### src/rtl/rca_alu_seq_pkg.sv
// Shared types for the wide-operand RCA_ALU sequencer.
// Opcodes, FSM states and the ALU control vector live here.
package rca_alu_seq_pkg;

   typedef enum logic [2:0] {
      OP_ADD   = 3'd0,
      OP_SUB   = 3'd1,
      OP_RSUB  = 3'd2,
      OP_OR    = 3'd3,
      OP_FLOOD = 3'd4
   } op_e;

   typedef enum logic [1:0] {
      IDLE = 2'd0,
      RUN  = 2'd1,
      DONE = 2'd2
   } state_e;

   typedef struct packed {
      logic inv_a;
      logic inv_b;
      logic c_in;
      logic or_en;
      logic flood;
   } alu_ctrl_t;

   // Reserved opcodes run as ADD, so only OR and FLOOD break the chain.
   function automatic logic chain_en(input op_e op);
      return !(op == OP_OR || op == OP_FLOOD);
   endfunction

endpackage

### src/rtl/rca_alu_op_decode.sv
// Opcode to word-0 ALU control vector plus carry-chain flag.
// Purely combinational.
module rca_alu_op_decode
   import rca_alu_seq_pkg::*;
(
   input  op_e       op_i,
   output alu_ctrl_t ctrl_o,
   output logic      chain_o
);

   always_comb begin
      ctrl_o  = '0;
      chain_o = chain_en(op_i);
      unique case (1'b1)
         (op_i == OP_SUB): begin
            ctrl_o.inv_b = 1'b1;
            ctrl_o.c_in  = 1'b1;
         end
         (op_i == OP_RSUB): begin
            ctrl_o.inv_a = 1'b1;
            ctrl_o.c_in  = 1'b1;
         end
         (op_i == OP_OR):    ctrl_o.or_en = 1'b1;
         (op_i == OP_FLOOD): ctrl_o.flood = 1'b1;
         default: ;
      endcase
   end

endmodule

### src/rtl/rca_alu_sequencer.sv
// Issues a wide operation to a BitWidth-wide RCA_ALU one word per
// cycle, LSW first, chaining carry and returning result plus flags.
module rca_alu_sequencer
   import rca_alu_seq_pkg::*;
#(
   parameter int BitWidth = 4,
   parameter int Words    = 4
) (
   input  logic                      clk,
   input  logic                      rst,
   input  logic                      req_valid,
   output logic                      req_ready,
   input  logic [2:0]                req_op,
   input  logic [BitWidth*Words-1:0] req_a,
   input  logic [BitWidth*Words-1:0] req_b,
   output logic                      rsp_valid,
   input  logic                      rsp_ready,
   output logic [BitWidth*Words-1:0] rsp_data,
   output logic                      rsp_cout,
   output logic                      rsp_zero,
   output logic                      rsp_overflow,
   output logic                      alu_InvA,
   output logic                      alu_InvB,
   output logic                      alu_cIn,
   output logic                      alu_ORen,
   output logic                      alu_FloodCarry,
   output logic [BitWidth-1:0]       alu_dINA,
   output logic [BitWidth-1:0]       alu_dINB,
   input  logic [BitWidth-1:0]       alu_dOUT,
   input  logic                      alu_cOut,
   input  logic                      alu_ifZero,
   input  logic                      alu_overflow
);

   localparam int W  = BitWidth * Words;
   localparam int KW = (Words > 1) ? $clog2(Words) : 1;

   state_e        state_q, state_d;
   op_e           op_q, op_d;
   logic [KW-1:0] k_q, k_d;
   logic [W-1:0]  a_q, a_d;
   logic [W-1:0]  b_q, b_d;
   logic [W-1:0]  res_q, res_d;
   logic          carry_q, carry_d;
   logic          zacc_q, zacc_d;
   logic          cout_q, cout_d;
   logic          zero_q, zero_d;
   logic          ovf_q, ovf_d;

   alu_ctrl_t base_ctrl;
   alu_ctrl_t ctrl;
   logic      chain;
   logic      last;
   int        idx;

   rca_alu_op_decode u_dec (
      .op_i   (op_q),
      .ctrl_o (base_ctrl),
      .chain_o(chain)
   );

   assign idx  = int'(k_q) * BitWidth;
   assign last = (k_q == KW'(Words - 1));

   // ALU drive is gated by state so reset silences it asynchronously.
   always_comb begin
      ctrl     = '0;
      alu_dINA = '0;
      alu_dINB = '0;
      if (state_q == RUN) begin
         ctrl = base_ctrl;
         if (k_q != '0) ctrl.c_in = chain & carry_q;
         alu_dINA = a_q[idx +: BitWidth];
         alu_dINB = b_q[idx +: BitWidth];
      end
   end

   assign alu_InvA       = ctrl.inv_a;
   assign alu_InvB       = ctrl.inv_b;
   assign alu_cIn        = ctrl.c_in;
   assign alu_ORen       = ctrl.or_en;
   assign alu_FloodCarry = ctrl.flood;

   always_comb begin
      state_d = state_q;
      op_d    = op_q;
      k_d     = k_q;
      a_d     = a_q;
      b_d     = b_q;
      res_d   = res_q;
      carry_d = carry_q;
      zacc_d  = zacc_q;
      cout_d  = cout_q;
      zero_d  = zero_q;
      ovf_d   = ovf_q;
      unique case (state_q)
         IDLE: begin
            if (req_valid) begin
               op_d    = op_e'(req_op);
               a_d     = req_a;
               b_d     = req_b;
               k_d     = '0;
               zacc_d  = 1'b1;
               state_d = RUN;
            end
         end
         RUN: begin
            res_d[idx +: BitWidth] = alu_dOUT;
            zacc_d  = zacc_q & alu_ifZero;
            carry_d = alu_cOut;
            if (last) begin
               cout_d  = alu_cOut;
               ovf_d   = alu_overflow;
               zero_d  = zacc_q & alu_ifZero;
               state_d = DONE;
            end else begin
               k_d = k_q + KW'(1);
            end
         end
         DONE: begin
            if (rsp_ready) state_d = IDLE;
         end
         default: state_d = IDLE;
      endcase
   end

   always_ff @(posedge clk or posedge rst) begin
      if (rst) begin
         state_q <= IDLE;
         op_q    <= OP_ADD;
         k_q     <= '0;
         a_q     <= '0;
         b_q     <= '0;
         res_q   <= '0;
         carry_q <= 1'b0;
         zacc_q  <= 1'b0;
         cout_q  <= 1'b0;
         zero_q  <= 1'b0;
         ovf_q   <= 1'b0;
      end else begin
         state_q <= state_d;
         op_q    <= op_d;
         k_q     <= k_d;
         a_q     <= a_d;
         b_q     <= b_d;
         res_q   <= res_d;
         carry_q <= carry_d;
         zacc_q  <= zacc_d;
         cout_q  <= cout_d;
         zero_q  <= zero_d;
         ovf_q   <= ovf_d;
      end
   end

   assign req_ready    = (state_q == IDLE);
   assign rsp_valid    = (state_q == DONE);
   assign rsp_data     = res_q;
   assign rsp_cout     = cout_q;
   assign rsp_zero     = zero_q;
   assign rsp_overflow = ovf_q;

endmodule
### config.mk
export PLATFORM = ihp-sg13g2
export DESIGN_NAME = rca_alu_sequencer
export DESIGN_NICKNAME = d
export VERILOG_FILES = /design/src/rtl/rca_alu_seq_pkg.sv /design/src/rtl/rca_alu_op_decode.sv /design/src/rtl/rca_alu_sequencer.sv
export SDC_FILE = /design/constraint.sdc
export NUM_CORES = 1
export LEC_CHECK = 0
export ABC_AREA = 1
export BUFFER_PORTS_ARGS = -buffer_cell sg13g2_buf_2
export CORE_ASPECT_RATIO = 1.5
export CORE_MARGIN = 22
export CORE_UTILIZATION = 53
export CTS_BUF_LIST = sg13g2_buf_4
export DETAILED_ROUTE_END_ITERATION = 12
export PLACE_DENSITY = 0.83
export REMOVE_ABC_BUFFERS = 1
export SYNTH_ARGS = -nofsm -noshare
export SYNTH_HDL_FRONTEND = slang
export SYNTH_SLANG_ARGS = --single-unit
export TNS_END_PERCENT = 1
### constraint.sdc
create_clock -name clk -period 1.8 [get_ports clk]
set_clock_uncertainty 0.1 [all_clocks]
set_input_delay 0.27 -clock clk [delete_from_list [all_inputs] [get_ports clk]]
set_output_delay 0.27 -clock clk [all_outputs]
set_load 0.03 [all_outputs]
==> flow_metrics.env, run 1 <==
export IMPL_status="complete, but fails checks"
export IMPL_violations="max-fanout violations"
export IMPL_synth_cells=221
export IMPL_vias=2022
export IMPL_critPathMaxFanout=6
export IMPL_cts_root_buf="buf_4"
export IMPL_finalSetupViolations=0
export IMPL_initialDrtViolationCount=114
export IMPL_ys_ff_latch=60
export IMPL_cts_buffer_depth=2
export IMPL_postCtsHoldBufs=0
export IMPL_fmax_mhz=651.6
export IMPL_cts_made_buffers=17
export IMPL_area_growth_pct=22.85
export IMPL_synth_area_top_cells="dfrbpq_1, mux2_1, a22oi_1"
export IMPL_dieArea_um2=19280
export IMPL_place_gp_congestion=0.5236
export IMPL_cts_sinks=60
export IMPL_worst_pin_slew_ns=0.2236
export IMPL_rows=30
export IMPL_synth_area_per_cell_um2=21.30
export IMPL_hold_viol_final=0
export IMPL_rsz0062_at_grt="false"
export IMPL_dp_hpwl_mm=7.592
export IMPL_criticalPathCategory="flop to output pin"
export IMPL_cts_setup_buffers=0
export IMPL_fp_dieH_um=159.4
export IMPL_synth_top_area_share_pct=62.44
export IMPL_synth_warnings=1
export IMPL_crit_arrival_ns=1.16
export IMPL_htree_levels=4
export IMPL_ys_types=21
export IMPL_ctsResizeCount=0
export IMPL_leakage_uw=0.2226
export IMPL_cap_violations=0
export IMPL_synth_area_um2=4708
export IMPL_grt_pass1_vias=2044
export IMPL_yosysSeqAreaShare_pct=62.44
export IMPL_grt_max_degree=17
export IMPL_antenna_found_initial=0
export IMPL_power_density_nw_per_um2=937.6
export IMPL_grt_pass1_wl_mm=13.94
export IMPL_hold_path_class="primary input to flop"
export IMPL_max_slew_margin_pct=91.08
export IMPL_drt_first_pass_iters=4
export IMPL_grt_total_usage_pct=6.913
export IMPL_routedWlPerCell_um=27.23
export IMPL_overflow=0
export IMPL_wl_mm=9.286
export IMPL_start_kind="flop"
export IMPL_yosysTopAreaCell="dfrbpq_1"
export IMPL_vias_per_cell=5.930
export IMPL_clkTransAtPathRegs_ns=0.04
export IMPL_layout_commonest_cell="buf_2"
export IMPL_final_antenna_net_count=0
export IMPL_cts_tree="done"
export IMPL_vdd_drop_max_mv=13.80
export IMPL_finalCriticalPeriod_ns=1.535
export IMPL_fin_hold_ws_ns=0.07119
export IMPL_taps=0
export IMPL_drc_errors=0
export IMPL_start_util_pct=54.06
export IMPL_worstPathRequired_ns=1.43
export IMPL_clk_latency_ns=0.28
export IMPL_port_buffers=79
export IMPL_final_cell_mix="buf_2, dfrbpq_1, mux2_1"
export IMPL_final_max_slew_viol_count=0
export IMPL_timing_setup_tns_ns=0
export IMPL_antenna_cells=0
export IMPL_fanout_violations=1
export IMPL_worst_setup_path_end_kind="output pin"
export IMPL_finalNetCount=385
export IMPL_core_um2=8709
export IMPL_drive_gt1_share_pct=32.84
export IMPL_io_pins=80
export IMPL_die_x_um=121.0
export IMPL_finalCritPeriodShare_pct=85.26
-- worst max-delay path, cell delays in order, from the launching register on --
cell and delay, ns:
dfrbpq_1 0.23, inv_2 0.06, nor2_2 0.10, buf_1 0.17, a22oi_1 0.09, a21oi_1 0.10, buf_2 0.14
-- layout make-up --
| cell class | instances | area [µm²] |
|---|---|---|
| clock buffer | 17 | 246.8 |
| clock inverter | 4 | 21.77 |
| fill | 416 | 2925 |
| inverter | 18 | 112.5 |
| multi-input combinational | 136 | 1531 |
| sequential | 60 | 2939 |
| timing repair buffer | 106 | 932.6 |
-- report_power, final --
part	internal, µW	switching [µW]	total (µW)
logic	760	1050	1810
registers	2710	247	2960
clock network	349	304	653
total	3820	1610	5420
-- cell usage after synthesis, drive strengths merged --
cell type  instances
nor2              17
nand2             23
dfrbpq            60
inv               18
o21ai             18
nor2b              1
a21oi             18
nand3              3
and2               1
nor3               3
mux2              34
nand2b             2
buf                7
a22oi             16
-- worst paths after layout --
path / startpoint / to / slack, ns / depth (start not counted)
setup / recovery: k_q[0] / alu_dINA[1] / 0.27 / 6
hold / removal: req_op[0] / op_q[0] / 0.07 / 3
setup reg to reg: state_q[0] / rsp_cout / 0.64 / 4
hold reg to reg: rsp_data[11] / rsp_data[11] / 0.19 / 2
max in group asynchronous: rst / a_q[7] / 0.93 / 4
min in group asynchronous: rst / state_q[0] / 0.28 / 2
-- metrics by stage --
| step | std cells | setup slack (ns) | util [%] | total power [µW] | instance area, µm² |
|---|---|---|---|---|---|
| 2_1_floorplan | 214 | 0.1695 | - | 4134 | 4583 |
| 3_3_place_gp | 320 | 0.5892 | 63.33 | 4748 | 5516 |
| 3_5_place_dp | 320 | 0.5550 | 63.33 | 4809 | 5516 |
| 4_1_cts | 341 | 0.2540 | 66.42 | 5465 | 5784 |
| 5_1_grt | 341 | 0.1588 | 66.42 | 5705 | 5784 |
| 6_report | 341 | 0.2652 | 66.42 | 5423 | 5784 |
-- routing by layer --
layer / share of wire (%) / wire length, µm / up-vias / track usage, %
Metal3: 41 / 3804 / 67 / 10.33
Metal5: 0.022 / 2 / - / 0
Metal1: - / - / 1058 / -
Metal4: 3.3 / 306 / 2 / 0
Metal2: 56 / 5173 / 895 / 18.17
-- state kept, by name, summed over array words and instances, names as in the netlist --
| signal | flops |
|---|---|
| a_q | 16 |
| b_q | 16 |
| rsp_data | 16 |
| op_q | 3 |
| k_q | 2 |
| state_q | 2 |
| carry_q | 1 |
| rsp_cout | 1 |
| rsp_overflow | 1 |
| rsp_zero | 1 |
| zacc_q | 1 |
-- logic make-up after synthesis --
group	after synthesis	share of synthesized area [%]
AO/OA/AOI/OAI	52	10.62
buffers and inverters	25	5.049
flip-flops	60	62.44
multiplexers	34	13.10
AND/OR/NAND/NOR	50	8.787
(Power assumes the default switching activity.)
==> run 2: changes to the inputs <==
==> constraint.sdc (replaced) <==
create_clock -name clk -period 1.8 [get_ports clk]
set_clock_uncertainty 0.1 [all_clocks]
set_input_delay 0.27 -clock clk [delete_from_list [all_inputs] [get_ports clk]]
set_output_delay 0.27 -clock clk [all_outputs]
set_load 0.02 [all_outputs]
==> flow_metrics.env, run 2 (synthesis gave the netlist of run 1 again) <==
export IMPL_status="complete, but fails checks"
export IMPL_violations="max-fanout violations"
export IMPL_worstPathRequired_ns=1.43
export IMPL_critPathMaxFanout=8
export IMPL_die_x_um=121.0
export IMPL_worst_setup_path_end_kind="output pin"
export IMPL_initialDrtViolationCount=59
export IMPL_drive_gt1_share_pct=32.94
export IMPL_place_gp_congestion=0.5337
export IMPL_drt_first_pass_iters=4
export IMPL_finalSetupViolations=0
export IMPL_rsz0062_at_grt="false"
export IMPL_start_util_pct=54.06
export IMPL_cts_buffer_depth=2
export IMPL_core_um2=8709
export IMPL_power_density_nw_per_um2=916.7
export IMPL_io_pins=80
export IMPL_wl_metal4_um=159
export IMPL_fp_dieH_um=159.4
export IMPL_final_cell_mix="buf_2, dfrbpq_1, mux2_1"
export IMPL_routedWlPerCell_um=27.73
export IMPL_finalNetCount=384
export IMPL_start_kind="flop"
export IMPL_ctsResizeCount=0
export IMPL_grt_pass1_wl_mm=14.34
export IMPL_fmax_mhz=621.1
export IMPL_final_antenna_net_count=0
export IMPL_cts_root_buf="buf_4"
export IMPL_finalCriticalPeriod_ns=1.610
export IMPL_vias=1959
export IMPL_fanout_violations=1
export IMPL_wl_metal3_mm=3.989
export IMPL_metal2_length_mm=5.278
export IMPL_finalCritPeriodShare_pct=89.44
export IMPL_hold_path_class="primary input to flop"
export IMPL_vias_per_cell=5.762
export IMPL_postCtsHoldBufs=0
export IMPL_regToRegStartpoint="state_q[0]"
export IMPL_worstHoldEndpoint="op_q[0]"
export IMPL_hold_path_depth=3
export IMPL_worst_pin_slew_ns=0.2409
export IMPL_r2r_slack_ns=0.60
export IMPL_hold_viol_final=0
export IMPL_crit_arrival_ns=1.24
export IMPL_dieArea_um2=19280
export IMPL_fill_cells=419
export IMPL_taps=0
export IMPL_drc_errors=0
export IMPL_ff2ff_path_depth=6
export IMPL_multi_input_area_um2=1531
export IMPL_final_max_slew_viol_count=0
export IMPL_cts_sinks=60
export IMPL_grt_pass1_vias=2137
export IMPL_wl_mm=9.427
export IMPL_reg2reg_to="rsp_data[8]"
export IMPL_area_growth_pct=22.39
export IMPL_max_slew_margin_pct=90.39
export IMPL_rows=30
export IMPL_port_buffers=79
export IMPL_dp_hpwl_mm=7.623
export IMPL_timing_setup_tns_ns=0
export IMPL_min_from="req_op[0]"
export IMPL_cap_violations=0
export IMPL_grt_max_degree=17
export IMPL_htree_levels=4
export IMPL_clk_latency_ns=0.28
export IMPL_seqCellArea_um2=2939
export IMPL_antenna_found_initial=0
export IMPL_cts_tree="done"
export IMPL_leakage_uw=0.2224
export IMPL_cts_made_buffers=17
export IMPL_cts_setup_buffers=0
export IMPL_vdd_drop_max_mv=8.531
export IMPL_clkTransAtPathRegs_ns=0.04
export IMPL_antenna_cells=0
export IMPL_layout_commonest_cell="buf_2"
export IMPL_overflow=0
export IMPL_fin_util_pct=66.17
export IMPL_grt_total_usage_pct=7.105
export IMPL_criticalPathCategory="flop to output pin"
==> run 2: changes by cell type in the layout (fill, tap and decap cells not counted), sizes merged <==
cell / delta
buf: -1
==> run 2: per-layer routing <==
layer	part of all wire (%)	GRT usage [%]	vias up
Metal1	-	-	1050
Metal5	0	0	-
Metal4	1.7	0	0
Metal2	56	18.56	880
Metal3	42	10.71	29
==> run 2: worst max-delay path, cell delays in order (launching register included) <==
cell	delay [ns]
dfrbpq_1	0.22
nor2_1	0.19
buf_2	0.21
nand2b_1	0.10
nand2_1	0.05
nor2b_1	0.06
nor2_1	0.04
buf_2	0.09
==> run 2: worst max path at each step <==
| stage | from | endpoint | slack (ns) | cells after the start |
|---|---|---|---|---|
| floorplan | rst | a_q[0] | 0.17 | 1 |
| global placement | k_q[1] | alu_cIn | 0.54 | 7 |
| detailed placement | k_q[1] | alu_cIn | 0.49 | 7 |
| CTS | k_q[1] | alu_cIn | 0.19 | 7 |
| global route | k_q[1] | alu_cIn | 0.05 | 7 |
| finish | k_q[1] | alu_cIn | 0.19 | 7 |
==> run 2: power by group <==
| group | internal, µW | switching [µW] | total, µW |
|---|---|---|---|
| combinational | 752 | 924 | 1680 |
| sequential | 2710 | 245 | 2950 |
| clock | 349 | 304 | 653 |
==> run 2: layout make-up <==
class,instances,share of cell area (%)
Sequential cell,60,51.01
Multi-Input combinational cell,136,26.57
Timing Repair Buffer,105,15.81
Clock buffer,17,4.282
Inverter,18,1.952
Clock inverter,4,0.3778
==> run 2: through the flow <==
step                hold slack (ns)  total power (µW)  worst slack, ns  cell area (µm²)  cells
floorplan                    0.1692              4000           0.1695             4583    214
global placement             0.1769              4600           0.5435             5494    319
detailed placement           0.1811              4668           0.4878             5494    319
CTS                         0.05944              5328           0.1867             5763    340
global route                0.04302              5566          0.05268             5763    340
finish                      0.07450              5282           0.1900             5763    340
==> run 3: changes to the inputs <==
Settings changed: CELL_PAD_IN_SITES_DETAIL_PLACEMENT from default to 0, CELL_PAD_IN_SITES_GLOBAL_PLACEMENT from default to 1, CORE_UTILIZATION 53 to 43, PLACE_DENSITY 0.83 to default, PLACE_DENSITY_LB_ADDON from default to 0.1.
==> flow_metrics.env, run 3 (synthesis gave the netlist of run 1 again) <==
export IMPL_status="complete, but fails checks"
export IMPL_violations="max-fanout violations"
export IMPL_vdd_drop_max_mv=4.556
export IMPL_dpl_cell_area_um2=5525
export IMPL_max_slew_margin_pct=90.77
export IMPL_dp_hpwl_mm=7.630
export IMPL_cts_buffer_depth=2
export IMPL_overflow=0
export IMPL_grt_total_usage_pct=6.138
export IMPL_taps=0
export IMPL_clk_latency_ns=0.28
export IMPL_antenna_cells=0
export IMPL_fmax_mhz=631.5
export IMPL_cap_violations=0
export IMPL_power_density_nw_per_um2=907.2
export IMPL_layout_commonest_cell="buf_2"
export IMPL_clkTransAtPathRegs_ns=0.04
export IMPL_hold_path_depth=3
export IMPL_start_util_pct=44.43
export IMPL_finalNetCount=388
export IMPL_area_growth_pct=23.04
export IMPL_criticalPathCategory="flop to output pin"
export IMPL_worst_pin_slew_ns=0.2315
export IMPL_reg2reg_to="rsp_data[11]"
export IMPL_cts_made_buffers=17
export IMPL_finalCritPeriodShare_pct=87.98
export IMPL_fill_cells=600
export IMPL_metal2_length_mm=5.177
export IMPL_ctsResizeCount=0
export IMPL_ff2ff_path_depth=6
export IMPL_cts_root_buf="buf_4"
export IMPL_seqCellArea_um2=2939
export IMPL_drc_errors=0
export IMPL_vias_per_cell=5.564
export IMPL_antenna_found_initial=0
export IMPL_cts_tree="done"
export IMPL_cts_setup_buffers=0
export IMPL_worstHoldEndpoint="op_q[1]"
export IMPL_finalCriticalPeriod_ns=1.584
export IMPL_place_gp_congestion=0.5350
export IMPL_leakage_uw=0.3320
export IMPL_cts_sinks=60
export IMPL_wl_metal3_mm=4.109
export IMPL_final_cell_mix="buf_2, dfrbpq_1, mux2_1"
export IMPL_postCtsHoldBufs=0
export IMPL_crit_arrival_ns=1.21
export IMPL_timing_setup_tns_ns=0
export IMPL_r2r_slack_ns=0.58
export IMPL_rows=33
export IMPL_routedWlPerCell_um=27.15
export IMPL_regToRegStartpoint="state_q[0]"
export IMPL_min_from="req_op[1]"
export IMPL_rsz0062_at_grt="false"
export IMPL_design_area_um2=5793
export IMPL_startpoint="k_q[1]"
export IMPL_grt_pass1_vias=2135
export IMPL_hold_path_class="primary input to flop"
export IMPL_finalSetupViolations=0
export IMPL_fp_dieH_um=172.2
export IMPL_die_x_um=129.4
export IMPL_drive_gt1_share_pct=31.98
export IMPL_hold_viol_final=0
export IMPL_worstPathRequired_ns=1.43
export IMPL_start_kind="flop"
export IMPL_initialDrtViolationCount=85
export IMPL_htree_levels=4
export IMPL_vias=1914
export IMPL_io_pins=80
export IMPL_port_buffers=79
export IMPL_multi_input_area_um2=1531
export IMPL_core_um2=10600
export IMPL_final_antenna_net_count=0
export IMPL_drt_first_pass_iters=4
export IMPL_wl_mm=9.341
export IMPL_worst_setup_path_end_kind="output pin"
export IMPL_wl_metal4_um=53
export IMPL_critPathMaxFanout=8
export IMPL_fanout_violations=1
export IMPL_grt_max_degree=17
export IMPL_final_max_slew_viol_count=0
export IMPL_grt_pass1_wl_mm=14.08
export IMPL_dieArea_um2=22280
[run 3: cell count changes in the layout (fill, tap and decap cells not counted), sizes merged]
| cell | before | now |
|---|---|---|
| buf | 122 | 126 |
[run 3: final cells by class]
type	count	share of cell area (%)
Clock buffer	17	4.259
Clock inverter	4	0.3758
Inverter	18	1.942
Multi-Input combinational cell	136	26.43
Sequential cell	60	50.74
Timing Repair Buffer	109	16.25
[run 3: where the power goes]
part / internal, µW / switching [µW]
sequential: 2710 / 232
combinational: 753 / 908
clock: 349 / 306
total: 3810 / 1450
[run 3: worst max-delay path: stages (launching register included)]
cell and delay [ns]:
dfrbpq_1 0.23, nand2_1 0.15, inv_2 0.05, buf_1 0.18, a22oi_1 0.10, a21oi_1 0.11, buf_2 0.13
[run 3: per-layer routing]
layer / up-vias / track usage [%] / part of all wire (%)
Metal1: 1065 / - / -
Metal4: 0 / 0.06399 / 0.57
Metal5: - / 0 / 0
Metal2: 837 / 15.72 / 55
Metal3: 12 / 9.481 / 44
[run 3: worst max-delay path by stage]
| stage | to | cells past startpoint | slack [ns] |
|---|---|---|---|
| 2_1_floorplan | a_q[0] | 1 | 0.17 |
| 3_3_place_gp | alu_dINA[3] | 6 | 0.54 |
| 3_5_place_dp | alu_dINA[0] | 6 | 0.50 |
| 4_1_cts | alu_dINA[0] | 6 | 0.20 |
| 5_1_grt | alu_dINA[0] | 6 | 0.07 |
| 6_report | alu_dINA[0] | 6 | 0.22 |
[run 3: metrics by stage]
stage / std cells / setup slack (ns) / util [%] / power (µW) / hold WS (ns)
final: 344 / 0.2164 / 54.67 / 5256 / 0.06979
after global routing: 344 / 0.06963 / 54.67 / 5564 / 0.04405
after CTS: 344 / 0.1968 / 54.67 / 5314 / 0.06223
after detailed placement: 323 / 0.5000 / 52.13 / 4656 / 0.1797
after global placement: 323 / 0.5356 / 52.13 / 4640 / 0.1765
after floorplan: 214 / 0.1695 / - / 4000 / 0.1692
